### src/rtl/cim_wload_sched.sv
// Weight-load scheduler for a double-banked CIM array: streams rows into the idle bank, then swaps banks once compute releases.
// Optional abort input/aborted output are built in when CIM_WLOAD_ABORT_EN is defined.
module cim_wload_sched #(
    parameter int DW = 24,
    parameter int AW = 8
) (
    input  logic          clk,
    input  logic          rst_n,
    input  logic          start,
    input  logic [AW-1:0] base_addr,
    input  logic [AW:0]   len,
    input  logic          src_valid,
    input  logic [DW-1:0] src_data,
    output logic          src_ready,
    input  logic          cmp_busy,
    output logic          cima,
    output logic [AW-1:0] WA,
    output logic [DW-1:0] D,
    output logic          WE,
    output logic          cmp_bank,
    output logic          busy,
    output logic          done
`ifdef CIM_WLOAD_ABORT_EN
    ,
    input  logic          abort,
    output logic          aborted
`endif
);

    typedef enum logic [1:0] {
        IDLE      = 2'd0,
        LOAD      = 2'd1,
        WAIT_SWAP = 2'd2
    } state_t;

    localparam logic [AW:0] MAX_LEN  = {1'b1, {AW{1'b0}}};
    localparam logic [AW:0] ZERO_LEN = {(AW+1){1'b0}};
    localparam logic [AW:0] ONE_LEN  = {{AW{1'b0}}, 1'b1};

    state_t        state_q, state_d;
    logic [AW-1:0] base_q, base_d;
    logic [AW:0]   len_q, len_d;
    logic [AW:0]   cnt_q, cnt_d;
    logic          load_bank_q, load_bank_d;
    logic          we_q, we_d;
    logic [AW-1:0] wa_q, wa_d;
    logic [DW-1:0] dat_q, dat_d;
    logic          cima_q, cima_d;
    logic          cmp_bank_q, cmp_bank_d;
    logic          done_q, done_d;
    logic          aborted_q, aborted_d;
    logic          busy_q, busy_d;
    logic          src_ready_q, src_ready_d;
    logic          abort_s;
    logic [AW:0]   cnt_next_s;

`ifdef CIM_WLOAD_ABORT_EN
    assign abort_s = abort;
    assign aborted = aborted_q;
`else
    assign abort_s = 1'b0;
`endif

    assign cnt_next_s = cnt_q + ONE_LEN;

    // Next-state and registered-output logic; abort overrides the state move but never a beat's write.
    always_comb begin
        state_d     = state_q;
        base_d      = base_q;
        len_d       = len_q;
        cnt_d       = cnt_q;
        load_bank_d = load_bank_q;
        we_d        = 1'b0;
        wa_d        = wa_q;
        dat_d       = dat_q;
        cima_d      = cima_q;
        cmp_bank_d  = cmp_bank_q;
        done_d      = 1'b0;
        aborted_d   = 1'b0;
        case (state_q)
            IDLE: begin
                // done_q still high means the previous swap is being reported; busy covers that cycle
                if (start && !done_q && (len != ZERO_LEN)) begin
                    base_d      = base_addr;
                    len_d       = (len > MAX_LEN) ? MAX_LEN : len;
                    load_bank_d = ~cmp_bank_q;
                    cnt_d       = ZERO_LEN;
                    state_d     = LOAD;
                end else begin
                    state_d = IDLE;
                end
            end
            LOAD: begin
                if (src_valid) begin
                    we_d   = 1'b1;
                    wa_d   = base_q + cnt_q[AW-1:0];
                    dat_d  = src_data;
                    cima_d = load_bank_q;
                    cnt_d  = cnt_next_s;
                    if (cnt_next_s == len_q) begin
                        state_d = WAIT_SWAP;
                    end else begin
                        state_d = LOAD;
                    end
                end else begin
                    state_d = LOAD;
                end
                if (abort_s) begin
                    state_d   = IDLE;
                    aborted_d = 1'b1;
                end else begin
                    aborted_d = 1'b0;
                end
            end
            WAIT_SWAP: begin
                if (abort_s) begin
                    state_d   = IDLE;
                    aborted_d = 1'b1;
                end else if (!cmp_busy) begin
                    cmp_bank_d = ~cmp_bank_q;
                    done_d     = 1'b1;
                    state_d    = IDLE;
                end else begin
                    state_d = WAIT_SWAP;
                end
            end
            default: begin
                state_d = IDLE;
            end
        endcase
        busy_d      = (state_d != IDLE) || done_d;
        src_ready_d = (state_d == LOAD);
    end

    // State and output registers with synchronous active-low reset.
    always_ff @(posedge clk) begin
        if (!rst_n) begin
            state_q     <= IDLE;
            base_q      <= {AW{1'b0}};
            len_q       <= ZERO_LEN;
            cnt_q       <= ZERO_LEN;
            load_bank_q <= 1'b0;
            we_q        <= 1'b0;
            wa_q        <= {AW{1'b0}};
            dat_q       <= {DW{1'b0}};
            cima_q      <= 1'b0;
            cmp_bank_q  <= 1'b0;
            done_q      <= 1'b0;
            aborted_q   <= 1'b0;
            busy_q      <= 1'b0;
            src_ready_q <= 1'b0;
        end else begin
            state_q     <= state_d;
            base_q      <= base_d;
            len_q       <= len_d;
            cnt_q       <= cnt_d;
            load_bank_q <= load_bank_d;
            we_q        <= we_d;
            wa_q        <= wa_d;
            dat_q       <= dat_d;
            cima_q      <= cima_d;
            cmp_bank_q  <= cmp_bank_d;
            done_q      <= done_d;
            aborted_q   <= aborted_d;
            busy_q      <= busy_d;
            src_ready_q <= src_ready_d;
        end
    end

    assign src_ready = src_ready_q;
    assign cima      = cima_q;
    assign WA        = wa_q;
    assign D         = dat_q;
    assign WE        = we_q;
    assign cmp_bank  = cmp_bank_q;
    assign busy      = busy_q;
    assign done      = done_q;

endmodule

### config.mk
export PLATFORM = asap7
export DESIGN_NAME = cim_wload_sched
export DESIGN_NICKNAME = d
export VERILOG_FILES = /design/src/rtl/cim_wload_sched.sv
export SDC_FILE = /design/constraint.sdc
export NUM_CORES = 1
export LEC_CHECK = 0
export BUFFER_PORTS_ARGS = -buffer_cell BUFx4_ASAP7_75t_R
export CAP_MARGIN = 0
export CORE_ASPECT_RATIO = 1.1
export CORE_MARGIN = 2.5
export CORE_UTILIZATION = 40
export CORNER = TC
export CTS_BUF_LIST = BUFx2_ASAP7_75t_R BUFx4_ASAP7_75t_R BUFx8_ASAP7_75t_R
export DETAILED_ROUTE_END_ITERATION = 7
export PLACE_DENSITY = 0.66
export SLEW_MARGIN = 40
export SYNTH_ARGS = -nofsm -noshare
export SYNTH_HDL_FRONTEND = slang
export SYNTH_SLANG_ARGS = --single-unit
### constraint.sdc
# times in ps, capacitances in fF
create_clock -name clk -period 430 [get_ports clk]
set_input_delay 43 -clock clk [delete_from_list [all_inputs] [get_ports clk]]
set_output_delay 43 -clock clk [all_outputs]
set_load 1 [all_outputs]
### asap7_excerpts/config.mk
# From asap7/config.mk (excerpt)
# The design's config.mk overrides what is set with ?=.
export DONT_USE_CELLS          = *x1p*_ASAP7* *xp*_ASAP7*
export DONT_USE_CELLS          += SDF* ICG*
export IO_PLACER_H             ?= M4
export IO_PLACER_V             ?= M5
export MIN_ROUTING_LAYER       ?= M2
export MIN_CLK_ROUTING_LAYER   ?= M4
export MAX_ROUTING_LAYER       ?= M7
### asap7_excerpts/tech.lef
# From asap7/lef/asap7_tech_1x_201209.lef (excerpt)
LAYER M2
  TYPE ROUTING ;
  DIRECTION HORIZONTAL ;
  WIDTH 0.018 ;
  PITCH 0.045 0.036 ;
END M2
LAYER M3
  TYPE ROUTING ;
  DIRECTION VERTICAL ;
  PITCH 0.036 ;
  WIDTH 0.018 ;
END M3
LAYER M4
  TYPE ROUTING ;
  DIRECTION HORIZONTAL ;
  PITCH 0.048 ;
  WIDTH 0.024 ;
END M4
LAYER M5
  TYPE ROUTING ;
  DIRECTION VERTICAL ;
  PITCH 0.048 ;
  WIDTH 0.024 ;
END M5
LAYER M6
  TYPE ROUTING ;
  DIRECTION HORIZONTAL ;
  PITCH 0.064 ;
  WIDTH 0.032 ;
END M6
LAYER M7
  TYPE ROUTING ;
  DIRECTION VERTICAL ;
  PITCH 0.064 ;
  WIDTH 0.032 ;
  TYPE ROUTING ;
  DIRECTION VERTICAL ;
END M7
# From asap7/lef/asap7sc7p5t_28_R_1x_220121a.lef (excerpt)
SITE asap7sc7p5t
  CLASS CORE ;
  SIZE 0.054 BY 0.270 ;
END asap7sc7p5t
### asap7_excerpts/setRC.tcl
# From asap7/setRC.tcl (excerpt)
# Resistance in kohm and capacitance in fF, per um of wire. Final timing uses extracted values instead.
set_layer_rc -layer M2 -resistance 4.62311E-02 -capacitance 1.84542E-01
set_layer_rc -layer M3 -resistance 3.63251E-02 -capacitance 1.53955E-01
set_layer_rc -layer M4 -resistance 2.03083E-02 -capacitance 1.89434E-01
set_layer_rc -layer M5 -resistance 1.93005E-02 -capacitance 1.71593E-01
set_layer_rc -layer M6 -resistance 1.18619E-02 -capacitance 1.76146E-01
set_layer_rc -layer M7 -resistance 1.25311E-02 -capacitance 1.47030E-01
set_wire_rc -signal -resistance 3.23151E-02 -capacitance 1.73323E-01
set_wire_rc -clock -resistance 5.13971E-02 -capacitance 1.44549E-01
### asap7_excerpts/cells.lib
/* Parts of the Liberty data used for synthesis and timing (excerpt, values as in the source). It
   holds, for a selection of cell families, the type with the most instances after synthesis of run
   1. It also covers part of the worst setup path after synthesis of run 1. Delay tables are given
   for some arcs of that path, cut to the rows and columns near its slews and loads. Of an arc's
   conditions, only those that set its delay on the path are kept. The other tables are samples, cut
   to their first index points. Units and nominal conditions, the same in each file, are given once.
   Everything else is left out. */
/* asap7/lib/NLDM/asap7sc7p5t_INVBUF_RVT_TT_nldm_220122.lib.gz */
library (asap7sc7p5t_INVBUF_RVT_TT_nldm_211120) {
  delay_model : table_lookup;
  capacitive_load_unit (1,ff);
  leakage_power_unit : "1pW";
  time_unit : "1ps";
  voltage_unit : "1V";
  nom_temperature : 25;
  nom_voltage : 0.7;
  operating_conditions (PVT_0P7V_25C) {
    process : 1;
    temperature : 25;
    voltage : 0.7;
  }
  lu_table_template (delay_template_7x7_x1) {
    variable_1 : input_net_transition;
    variable_2 : total_output_net_capacitance;
  }
  cell (INVx1_ASAP7_75t_R) {
    area : 0.04374;
    leakage_power () {
      value : 51.1588;
    }
    pin (Y) {
      direction : output;
      function : "!A";
      timing () {
        related_pin : "A";
        timing_sense : negative_unate;
        timing_type : combinational;
        cell_fall (delay_template_7x7_x1) {
          index_1 ("20, 40, 80");
          index_2 ("1.44, 2.88, 5.76");
          values ( \
            "13.3743, 18.4017, 27.697", \
            "17.8226, 24.5832, 35.049", \
            "23.7179, 33.1966, 47.1425" \
          );
        }
      }
    }
    pin (A) {
      direction : input;
      capacitance : 0.619928;
      rise_capacitance : 0.619928;
      fall_capacitance : 0.619647;
    }
  }
}
/* asap7/lib/NLDM/asap7sc7p5t_OA_RVT_TT_nldm_211120.lib.gz */
library (asap7sc7p5t_OA_RVT_TT_nldm_211120) {
  lu_table_template (delay_template_7x7_x1) {
    variable_1 : input_net_transition;
    variable_2 : total_output_net_capacitance;
  }
  power_lut_template (power_template_7x7_x1) {
    variable_1 : input_transition_time;
    variable_2 : total_output_net_capacitance;
  }
  cell (OA211x2_ASAP7_75t_R) {
    area : 0.11664;
    leakage_power () {
      value : 158.446;
    }
    pin (Y) {
      direction : output;
      function : "(A1 * B * C) + (A2 * B * C)";
      timing () {
        related_pin : "B";
        timing_sense : positive_unate;
        timing_type : combinational;
        when : "(A1 * !A2 * C)";
        cell_rise (delay_template_7x7_x1) {
          index_1 ("5, 10, 20");
          index_2 ("1.44, 2.88, 5.76");
          values ( \
            "26.8818, 31.0281, 37.9467", \
            "28.1596, 32.3016, 39.224", \
            "30.5514, 34.6914, 41.607" \
          );
        }
      }
      internal_power () {
        related_pin : "C";
        when : "(!A1 * A2 * B)";
        rise_power (power_template_7x7_x1) {
          index_1 ("5, 10");
          index_2 ("1.44, 2.88, 5.76");
          values ( \
            "0.182451, 0.188444, 0.196101", \
            "0.18054, 0.186668, 0.194851" \
          );
        }
      }
    }
    pin (A1) {
      direction : input;
      capacitance : 0.488092;
      rise_capacitance : 0.483123;
      fall_capacitance : 0.488092;
    }
    pin (A2) {
      direction : input;
      capacitance : 0.516908;
      rise_capacitance : 0.516651;
      fall_capacitance : 0.516908;
    }
    pin (B) {
      direction : input;
      capacitance : 0.393812;
      rise_capacitance : 0.393812;
      fall_capacitance : 0.387549;
    }
    pin (C) {
      direction : input;
      capacitance : 0.404454;
      rise_capacitance : 0.404454;
      fall_capacitance : 0.395856;
    }
  }
}
/* asap7/lib/NLDM/asap7sc7p5t_SEQ_RVT_TT_nldm_220123.lib */
library (asap7sc7p5t_SEQ_RVT_TT_nldm_220123) {
  lu_table_template (delay_template_7x7) {
    variable_1 : input_net_transition;
    variable_2 : total_output_net_capacitance;
  }
  power_lut_template (passive_power_template_7x1) {
    variable_1 : input_transition_time;
  }
  cell (DFFHQNx1_ASAP7_75t_R) {
    area : 0.2916;
    leakage_power () {
      value : 229.737;
    }
    pin (QN) {
      direction : output;
      function : "IQN";
      timing () {
        related_pin : "CLK";
        timing_sense : non_unate;
        timing_type : rising_edge;
        cell_rise (delay_template_7x7) {
          index_1 ("5, 10");
          index_2 ("2.88, 5.76");
          values ( \
            "59.6949, 73.0025", \
            "61.4278, 74.7336" \
          );
        }
      }
    }
    pin (CLK) {
      direction : input;
      capacitance : 0.474736;
      rise_capacitance : 0.474467;
      fall_capacitance : 0.474736;
      internal_power () {
        when : "(!D * !QN)";
        fall_power (passive_power_template_7x1) {
          index_1 ("5, 10, 20");
          values ( \
            "0.573837, 0.570405, 0.564506" \
          );
        }
      }
    }
    pin (D) {
      direction : input;
      capacitance : 0.558822;
      rise_capacitance : 0.558822;
      fall_capacitance : 0.555706;
    }
    ff (IQN,IQNN) {
      clocked_on : "CLK";
      next_state : "!D";
    }
  }
}
/* asap7/lib/NLDM/asap7sc7p5t_SIMPLE_RVT_TT_nldm_211120.lib.gz */
library (asap7sc7p5t_SIMPLE_RVT_TT_nldm_211120) {
  lu_table_template (delay_template_7x7_x1) {
    variable_1 : input_net_transition;
    variable_2 : total_output_net_capacitance;
  }
  cell (OR2x2_ASAP7_75t_R) {
    area : 0.08748;
    leakage_power () {
      value : 150.186;
    }
    pin (Y) {
      direction : output;
      function : "(A) + (B)";
    }
    pin (A) {
      direction : input;
      capacitance : 0.506717;
      rise_capacitance : 0.495458;
      fall_capacitance : 0.506717;
    }
    pin (B) {
      direction : input;
      capacitance : 0.520764;
      rise_capacitance : 0.520764;
      fall_capacitance : 0.519559;
    }
  }
  cell (XNOR2x2_ASAP7_75t_R) {
    area : 0.16038;
    pin (Y) {
      direction : output;
      function : "(A * B) + (!A * !B)";
      timing () {
        related_pin : "B";
        timing_sense : negative_unate;
        timing_type : combinational;
        when : "!A";
        cell_fall (delay_template_7x7_x1) {
          index_1 ("5, 10, 20, 40");
          index_2 ("1.44, 2.88, 5.76");
          values ( \
            "34.1295, 37.7838, 43.7251", \
            "35.6131, 39.2336, 45.1802", \
            "38.2382, 41.883, 47.8217", \
            "42.1618, 45.8018, 51.7357" \
          );
        }
      }
    }
    pin (A) {
      direction : input;
      capacitance : 0.972655;
      rise_capacitance : 0.968393;
      fall_capacitance : 0.972655;
    }
    pin (B) {
      direction : input;
      capacitance : 0.940348;
      rise_capacitance : 0.940348;
      fall_capacitance : 0.83577;
    }
  }
}
Word-level counts from Yosys, hierarchy flattened
Index checks and enable logic that the tools add are counted.
- output and inout bits: 38
- memory bits (writable): 0
- register bits: 67
- input bits: 46
- logic and storage cells: 49
- bits in latches: 0
- memory bits (read-only): 0
- memories kept: 0
- equal/unequal tests: 6
- multiply operators: 0
- div/mod/pow operators: 0
- bitwise gates (word level): 2
- reduce and logical (&&, ||, !) cells: 13
- order comparisons: 1
- add/subtract/negate cells: 2
- muxes and demuxes: 12
- shift operators: 0
- operators by type and width (cell ; count):
    2-to-1 mux 9 bit ; 3
    one-hot mux 9 bit (2 select lines) ; 1
    adder 9 x 1 -> 9 bit, second input constant ; 1
    equality test 9 bit ; 1
    greater-than comparator 9 bit, second input constant ; 1
    nonzero test 9 bit ; 1
    adder 8 bit ; 1
    AND reduction 2 bit ; 4
    2-to-1 mux 2 bit ; 3
    one-hot mux 2 bit (3 select lines) ; 1
    equality test 2 x 1 -> 1 bit, second input constant ; 2
    2-to-1 mux 1 bit ; 4
    inequality test 2 bit, second input constant ; 2
    nonzero test 2 bit ; 2
    AND reduction 3 bit ; 1
    equality test 2 bit, second input constant ; 1
    logical AND 1 bit ; 2
    logical NOT 2 bit ; 1
    NOT 1 bit ; 2
    logical NOT 1 bit ; 1
    logical OR 1 bit ; 1

Logic depth before layout (Yosys ltp)
Gate-level depths: netlist of run 1.
- depth in word-level cells: 7
- depth in mapped cells: 16

Worst setup path before layout of run 1
No wires, ideal clock.
- kind: reg2reg
- start: register cnt_q[1]
- end: register wa_q[7] (netlist: WA[7])
- data required time: 409.9 ps
- data arrival time: 420.0 ps
- setup slack: -10.1 ps
- period minus slack after synthesis: 440.1 ps
- buffers on the path: 0
- cell stages (with the launch flop): 16
- cell sequence: DFFHQNx1 -> INVx1 -> FAx1 -> INVx1 -> FAx1 -> INVx1 -> FAx1 -> INVx1 -> FAx1 -> INVx1 -> FAx1 -> FAx1 -> XOR2x2 -> XNOR2x2 -> NAND2x1 -> OA211x2
- cells in the longest elaborated chain, start to end: 1
- RTL lines (item ; line ; source):
    start: declaration ; 43 ; logic [AW:0] cnt_q, cnt_d;
    start signal: assignment ; 156 ; cnt_q <= cnt_d;
    adder 8 bit ; 96 ; wa_d = base_q + cnt_q[AW-1:0];
    end signal: assignment ; 144 ; wa_q <= {AW{1'b0}};
    end signal: assignment ; 159 ; wa_q <= wa_d;
    end: declaration ; 46 ; logic [AW-1:0] wa_q, wa_d;
Every way passes these cells.
A chain may end at the register's enable or synchronous reset.

Worst setup path in the final report of run 1
- start: register base_q[0]
- end: register wa_q[7] (netlist: WA[7])
- cells in the longest elaborated chain, start to end: 1
- RTL lines (item ; line ; source):
    start: declaration ; 41 ; logic [AW-1:0] base_q, base_d;
    start signal: assignment ; 139 ; base_q <= {AW{1'b0}};
    start signal: assignment ; 154 ; base_q <= base_d;
    adder 8 bit ; 96 ;
Every way passes these cells.

Use of the excerpt's cells after synthesis of run 1
- cells by type (cell type ; count ; total area (sq um)):
    DFFHQNx1 ; 66 ; 19.246
    INVx1 ; 59 ; 2.581
    OA211x2 ; 47 ; 5.482
    OR2x2 ; 35 ; 3.062
    XNOR2x2 ; 13 ; 2.085
    other types (25) ; 129 ; 13.282
    total ; 349 ; 45.737

Slew, load and delay along the worst setup path after synthesis of run 1
No wires, ideal clock.
- kind: reg2reg
- launch clock arrival: 0.0 ps
- arc by arc (cell type ; timing arc ; transitions ; slew at the input (ps) ; output load (fF) ; cell delay (ps) ; output arrival (ps)):
    DFFHQNx1 ; CLK to QN ; rise to rise ; 0.0 ; 4.71 ; 66.4 ; 66.4
    INVx1 ; A to Y ; rise to fall ; 52.2 ; 2.55 ; 25.5 ; 91.9
    FAx1 ; B to CON ; fall to rise ; 28.7 ; 0.62 ; 27.0 ; 118.9
    INVx1 ; A to Y ; rise to fall ; 35.0 ; 1.49 ; 17.0 ; 135.9
    FAx1 ; CI to CON ; fall to rise ; 18.5 ; 0.62 ; 21.8 ; 157.7
    INVx1 ; A to Y ; rise to fall ; 34.0 ; 1.49 ; 16.7 ; 174.5
    FAx1 ; CI to CON ; fall to rise ; 18.3 ; 0.62 ; 21.8 ; 196.2
    INVx1 ; A to Y ; rise to fall ; 34.1 ; 1.49 ; 16.8 ; 213.0
    FAx1 ; CI to CON ; fall to rise ; 18.3 ; 0.62 ; 21.8 ; 234.7
    INVx1 ; A to Y ; rise to fall ; 34.2 ; 1.49 ; 16.8 ; 251.5
    FAx1 ; CI to CON ; fall to rise ; 18.3 ; 1.49 ; 28.9 ; 280.4
    FAx1 ; CI to CON ; rise to fall ; 47.5 ; 0.96 ; 27.7 ; 308.1
    XOR2x2 ; B to Y ; fall to rise ; 35.7 ; 0.94 ; 41.0 ; 349.1
    XNOR2x2 ; B to Y ; rise to fall ; 11.2 ; 0.99 ; 34.8 ; 383.9
    NAND2x1 ; B to Y ; fall to rise ; 10.5 ; 0.39 ; 8.9 ; 392.8
    OA211x2 ; B to Y ; rise to rise ; 16.5 ; 0.56 ; 27.2 ; 420.0
- data arrival time: 420.0 ps
- data required time: 409.9 ps
- setup slack: -10.1 ps

==> qor.txt, run 1 <==
Outcome: finished, final reports clean
Final nets: 484
Post-Synthesis Cells: 349
Clk sinks: 66
Residual DRC count: 0
Distinct cells, synth: 30
Part of the Yosys area used for sequential elements: 42.08%
Share of layout cells above drive strength 1: 52.30%
P&R area growth vs syn: 24.67%
Clock Path Buffers: 2
Pin count of the biggest net entering global routing: 62
Peak VDD IR: 2.914 mV
Final Hold Viols: 0
CP Launch Type: register
Vias/cell: 6.095
Clock-pin slew on the worst setup and hold paths: 19 ps
Slowest stage delay, CP: 58 ps
Row Count: 40
Setup violations, final: 0
Starting Density: 41.71%
CP max FO: 2
Most used DFF post-synth: DFFHQNx1
Leading area contributor after synthesis: DFFHQNx1
Ys Warns: 1
TritonCTS Buffers: 9
Fmax: 2372 MHz
Period Utilization, post-route: 98.06%
Final wirelength: 991 µm
Yosys top cell area share: 42.08%
M4 wire len: 105 µm
#FFs+latches synth: 66
Iter 0 DRT Violations: 66
HPWL after DPL: 756.9 µm
Min Tclk post-route: 421.7 ps
# Post-CTS Setup Buffers: 0
Post-CTS Resized: 0
Top post-synthesis cells by count: 66 x DFFHQNx1, 59 x INVx1, 47 x OA211x2
Vias in the first global route: 2890
N_diodes: 0
Most frequent CP cell: FAx1
M2 WL: 405 µm
Mapped Nets: 401
Async set or reset register ratio after synthesis: 0%
I/O Pins: 84
Kind of end point of the critical path: register
First-pass GRT wire length: 1536 µm
DRT Pass-1 Iters: 3
CTS HTree Levels: 3
Buf/Inv on CP: 4
Hold Buf Count CTS: 0
Hold Slack: 19.19 ps
Wirelength per Cell: 1.928 µm
Max cap viols: 0
Worst-Skew Late Latency: 60 ps
Syn Area/Cell: 0.1311 µm²
M3 WL: 425 µm
Hold crit path type: input pin to register
GR Overflow Total: 0
Largest cells by area after synthesis: DFFHQNx1 42%, OA211x2 12%, OR2x2 6.7%
CTS tree: built
Max-slew violation count: 0
RePlAce Congestion: 0.5222
Top sig layer: M5
Post-layout util: 52.01%
Die H: 16.22 µm
Die Area: 246.4 µm²
Worst EP arrival: 470 ps
RSZ-0062 raised after global routing: yes
CP delay by family, top: adder cells
ANT nets after route: 0
Count leader, synth: DFFHQNx1
Cells along the critical path: NOR2x1, FAx1, INVx1, FAx1, INVx1, FAx1, INVx1, FAx1, INVx1, FAx1, FAx1, XOR2x2, XNOR2x2, NAND2x1, OA211x2
Root buffer cell: BUFx4
Tot GR Track Use: 4.915%
Core area: 109.6 µm²
Crit-path slowest cell: DFFHQNx1
Post-Syn Area: 45.74 µm²
Relative slew slack: 58.49%
CP required: 478 ps
Worst-Margin Slew: 132.8 ps
Chip width: 15.20 µm
Final Skew: 3.669 ps
Static Leak: 0.05580 µW
Pwr Density: 6895 nW/µm²
Port-buffer cells: 83
Setup CP Type: register to register
Via count: 3133
## tightest hold or removal path, stage by stage
cell    delay, ps
BUFx4          20
OR3x1          19
NOR2x1         11
## layer usage
| metal | vias to the layer above | global-route usage (%) |
|---|---|---|
| M2 | 1650 | 10.81 |
| M4 | 48 | 2.533 |
| M3 | 147 | 8.561 |
| M6 | 0 | 0 |
| M1 | 1288 | - |
| M5 | 0 | 2.379 |
| M7 | - | 0 |
## area by class of cell
class                           instances  area (µm²)
Clock buffer                           12       1.137
Timing Repair Buffer                   93       9.462
Tap cell                               80       2.333
Fill cell                             601       52.62
Inverter                               59       2.595
Multi-Input combinational cell        203       22.19
Sequential cell                        66       19.25
Clock inverter                          1     0.05832
## state kept, by name, indices dropped and copies added, names as in the netlist
name / flops
cima: 1
done: 1
D: 24
WE: 1
cmp_bank: 1
WA: 8
load_bank_q: 1
cnt_q: 9
len_q: 9
busy: 1
state_q: 2
base_q: 8
## layout by cell type, fill, tap and decap left out, types with 3 or more instances in the layout
cell      instances
OR2x2            35
INVx1            58
OR4x1             3
XNOR2x2          13
OA211x2          47
BUFx3             8
DFFHQNx1         66
BUFx2             3
NAND2x1          15
AOI21x1           5
AND3x1           13
XOR2x2            5
NOR2x1           15
AO21x1            6
OR3x1            10
FAx1              6
OA21x2           14
BUFx4            92
## through the flow
stage	instances	total power, µW	TNS, ps	instance area, µm²	setup WS [ps]
CTS	512	396.2	0	56.73	0.5868
floorplan	349	266.7	-3.160	45.75	-3.160
global placement	499	297.9	-0.2798	55.54	-0.2798
global route	514	407.7	-12.64	57.02	-12.64
finish	514	393.2	0	57.02	8.327
detailed placement	499	298.2	0	55.54	0.04391
## power by group
part / internal, µW / total, µW / switching (µW)
Clock: 45.0 / 102 / 57.3
Combinational: 50.6 / 86.7 / 36.1
Sequential: 199 / 204 / 5.15
Total: 295 / 393 / 98.5
## kinds of logic (layout without fill, tap and decap cells)
group | Yosys count | after routing | synth area share [%]
simple gates | 101 | 101 | 20.08
fa+ha+maj | 6 | 6 | 2.678
xor+xnor | 19 | 19 | 6.694
flops | 66 | 66 | 42.08
compound gates | 77 | 77 | 19.06
buf+inv | 80 | 165 | 9.404
## path summary, 6_finish.rpt
check                               start     endpoint  slack (ps)  cells past startpoint
worst max-delay path            base_q[0]        WA[7]           8                     15
worst max register to register  base_q[0]        WA[7]           8                     15
worst min-delay path             cmp_busy         done          19                      3
worst min register to register   cmp_bank  load_bank_q          70                      1
(Power assumes the default switching activity.)
==> run 2, diff against run 1 <==
--- a/config.mk
+++ b/config.mk
@@ -8,11 +8,11 @@
 export BUFFER_PORTS_ARGS = -buffer_cell BUFx4_ASAP7_75t_R
 export CAP_MARGIN = 0
 export CORE_ASPECT_RATIO = 1.1
-export CORE_MARGIN = 2.5
 export CORE_UTILIZATION = 40
 export CORNER = TC
 export CTS_BUF_LIST = BUFx2_ASAP7_75t_R BUFx4_ASAP7_75t_R BUFx8_ASAP7_75t_R
 export DETAILED_ROUTE_END_ITERATION = 7
+export HOLD_SLACK_MARGIN = 6.0
 export PLACE_DENSITY = 0.66
 export SLEW_MARGIN = 40
 export SYNTH_ARGS = -nofsm -noshare
==> run 2 against run 1 <==
  * Non-clock buffer count decreased by 3
  * Critical path depth stayed put
  * Die area down 35%
  * First-iteration DRC count increased by 26%
  * Cell count increased by 0.19%
  * Global-route usage rose by 1.7 points
  * Worst setup slack lost 0.90 ps
  * Largest power group unchanged
  * Utilization is 1.2 points lower
  * Clock power rose by 23%
  * Sequential share of layout area decreased by 0.077 points
  * Routed wire length shrank 14%
  * Via count grew 0.16%
==> qor.txt, run 2 (same netlist as run 1, synthesis figures left out) <==
Outcome: finished, final reports clean
Final worst-path setup slack: 7.429 ps (-0.8984 ps)
Filler cells: 599 (-0.33%)
CTS tree: built
Die H: 13.22 µm (-19%)
Static Leak: 0.05570 µW (-0.17%)
HPWL after DPL: 627.3 µm (-17%)
Starting Density: 40.70% (-1.0 points)
Buf/Inv on CP: 4 (unchanged)
Net Sw Frac: 24.50% (-0.54 points)
ANT nets after route: 0 (unchanged)
P&R area growth vs syn: 24.96%
Hold crit path type: input pin to register
Largest register FFs: 24 (unchanged)
Die Area: 161.2 µm² (-35%)
Vias/cell: 6.093 (about the same)
Reg2reg start: base_q[0]
N_diodes: 0 (unchanged)
Tot GR Track Use: 6.582% (+1.7 points)
Iter 0 DRT Violations: 83 (+26%)
Slowest stage delay, CP: 59 ps (about the same)
Share of layout cells above drive strength 1: 52.19% (-0.11 points)
Wirelength per Cell: 1.662 µm (-14%)
Crit-path slowest cell: DFFHQNx1
Placed Area: 55.51 µm² (about the same)
GR Overflow Total: 0 (unchanged)
Final Skew: 3.790 ps (+0.1211 ps)
Final design area excluding fillers: 57.15 µm² (+0.23%)
RSZ-0062 raised after global routing: yes
Final Hold Viols: 0 (unchanged)
Flop pwr share: 49.2% (-2.7 points)
TritonCTS Buffers: 9 (unchanged)
First-pass GRT wire length: 1366 µm (-11%)
Max-slew violation count: 0 (unchanged)
Vias in the first global route: 2961 (+2.5%)
Hold Buf Count CTS: 0 (unchanged)
Most frequent CP cell: FAx1
Min Tclk post-route: 422.6 ps (+0.8984 ps)
I/O Pins: 84 (unchanged)
Sw power: 101.5 µW (+3.1%)
Residual DRC count: 0 (unchanged)
Worst-Margin Slew: 146.3 ps (+13.45 ps)
Fmax: 2366 MHz (-0.21%)
Final cell count without fillers: 515 (+0.19%)
Setup CP Type: register to register
CP max FO: 2 (unchanged)
Core area: 112.4 µm² (+2.5%)
Setup violations, final: 0 (unchanged)
Relative slew slack: 54.29% (-4.2 points)
Peak VDD IR: 3.110 mV (+6.8%)
# Post-CTS Setup Buffers: 0 (unchanged)
Row Count: 41 (+2.5%)
Cells along the critical path: NOR2x1, FAx1, INVx1, FAx1, INVx1, FAx1, INVx1, FAx1, INVx1, FAx1, FAx1, XOR2x2, XNOR2x2, NAND2x1, OA211x2
Clock Path Buffers: 2 (unchanged)
Final nets: 481 (-0.62%)
Pwr Density: 7250 nW/µm² (+5.1%)
Comb pwr share: 20.5% (-1.6 points)
Clock-pin slew on the worst setup and hold paths: 21 ps (about the same)
Pre-CTS WS: 3.973 ps (+3.929 ps)
CP required: 479 ps (about the same)
Most frequent cells in the layout: 92 x BUFx4, 66 x DFFHQNx1, 58 x INVx1
Hold Slack: 17.54 ps (-1.648 ps)
CTS HTree Levels: 3 (unchanged)
Chip width: 12.20 µm (-20%)
Kind of end point of the critical path: register
Final wirelength: 856 µm (-14%)
Post-CTS Resized: 0 (unchanged)
DRT Pass-1 Iters: 3 (unchanged)
Via count: 3138 (+0.16%)
Worst-Skew Late Latency: 62 ps (about the same)
CP delay by family, top: adder cells
Max cap viols: 0 (unchanged)
Port-buffer cells: 83 (unchanged)
Post-layout util: 50.86% (-1.2 points)
RePlAce Congestion: 0.5058 (-3.1%)
Period Utilization, post-route: 98.27% (+0.21 points)
Clock power share: 30.2% (+4.2 points)
Clk sinks: 66 (unchanged)
Internal power: 312.8 µW (+6.1%)
CP Launch Type: register
Pin count of the biggest net entering global routing: 62 (unchanged)
Launch point of the worst path: base_q[0]
Most common library cell in the layout ignoring fill and taps: BUFx4
Root buffer cell: BUFx4
Worst EP arrival: 472 ps (+2 ps)
Inst Count DP: 500 (+0.20%)
Hold_sp: cmp_busy
==> run 2: cell types whose count changed in the layout (fill, tap and decap cells not counted) <==
cell    change
INVx3       +1
BUFx8       +3
BUFx3       -1
BUFx2       -2
BUFx6f      -2
==> run 2: stage by stage <==
stage	setup TNS, ps	power (µW)
floorplan	-3.160	266.7
global placement	0	296.6
detailed placement	0	297.0
CTS	0	417.6
global route	-13.35	427.3
finish	0	414.3
==> run 2: path summary, 6_finish.rpt <==
| path | end | slack, ps | cells after the start |
|---|---|---|---|
| worst max-delay path | WA[7] | 7 | 15 |
| worst min register to register | load_bank_q | 71 | 1 |
| worst min-delay path | done | 18 | 3 |
| worst max register to register | WA[7] | 7 | 15 |
==> run 2: per-layer routing <==
layer	up-vias	track usage (%)	routed length [µm]	part of all wire [%]
M4	58	2.701	66	7.7
M1	1285	-	-	-
M3	139	11.80	383	45
M2	1656	14.91	363	42
M7	-	0	0	0
M5	0	3.193	42	4.9
M6	0	0	0	0
==> run 2: worst reg2reg max path, stage by stage (launching register included) <==
cell      delay, ps
DFFHQNx1         59
NOR2x1           19
FAx1             23
INVx1            17
FAx1             22
INVx1            17
FAx1             22
INVx1            17
FAx1             23
INVx1            17
FAx1             32
FAx1             27
XOR2x2           42
XNOR2x2          35
NAND2x1          10
OA211x2          28
==> run 2: final cells by class <==
type	count	area (µm²)	area share (%)
clock buffer	13	1.516	2.653
clock inverter	2	0.1312	0.2296
inverter	59	2.595	4.541
multi-input combinational	203	22.19	38.83
sequential	66	19.25	33.67
tap	82	2.391	4.184
timing repair buffer	90	9.083	15.89
==> run 2: power by group through the flow <==
stage	clock network, µW	logic [µW]	registers [µW]
after global routing	133	89.4	204
after CTS	128	85.9	204
after global placement	0	85.3	211
final	125	85.1	204
after floorplan	0	55.6	211
after detailed placement	0	85.5	211
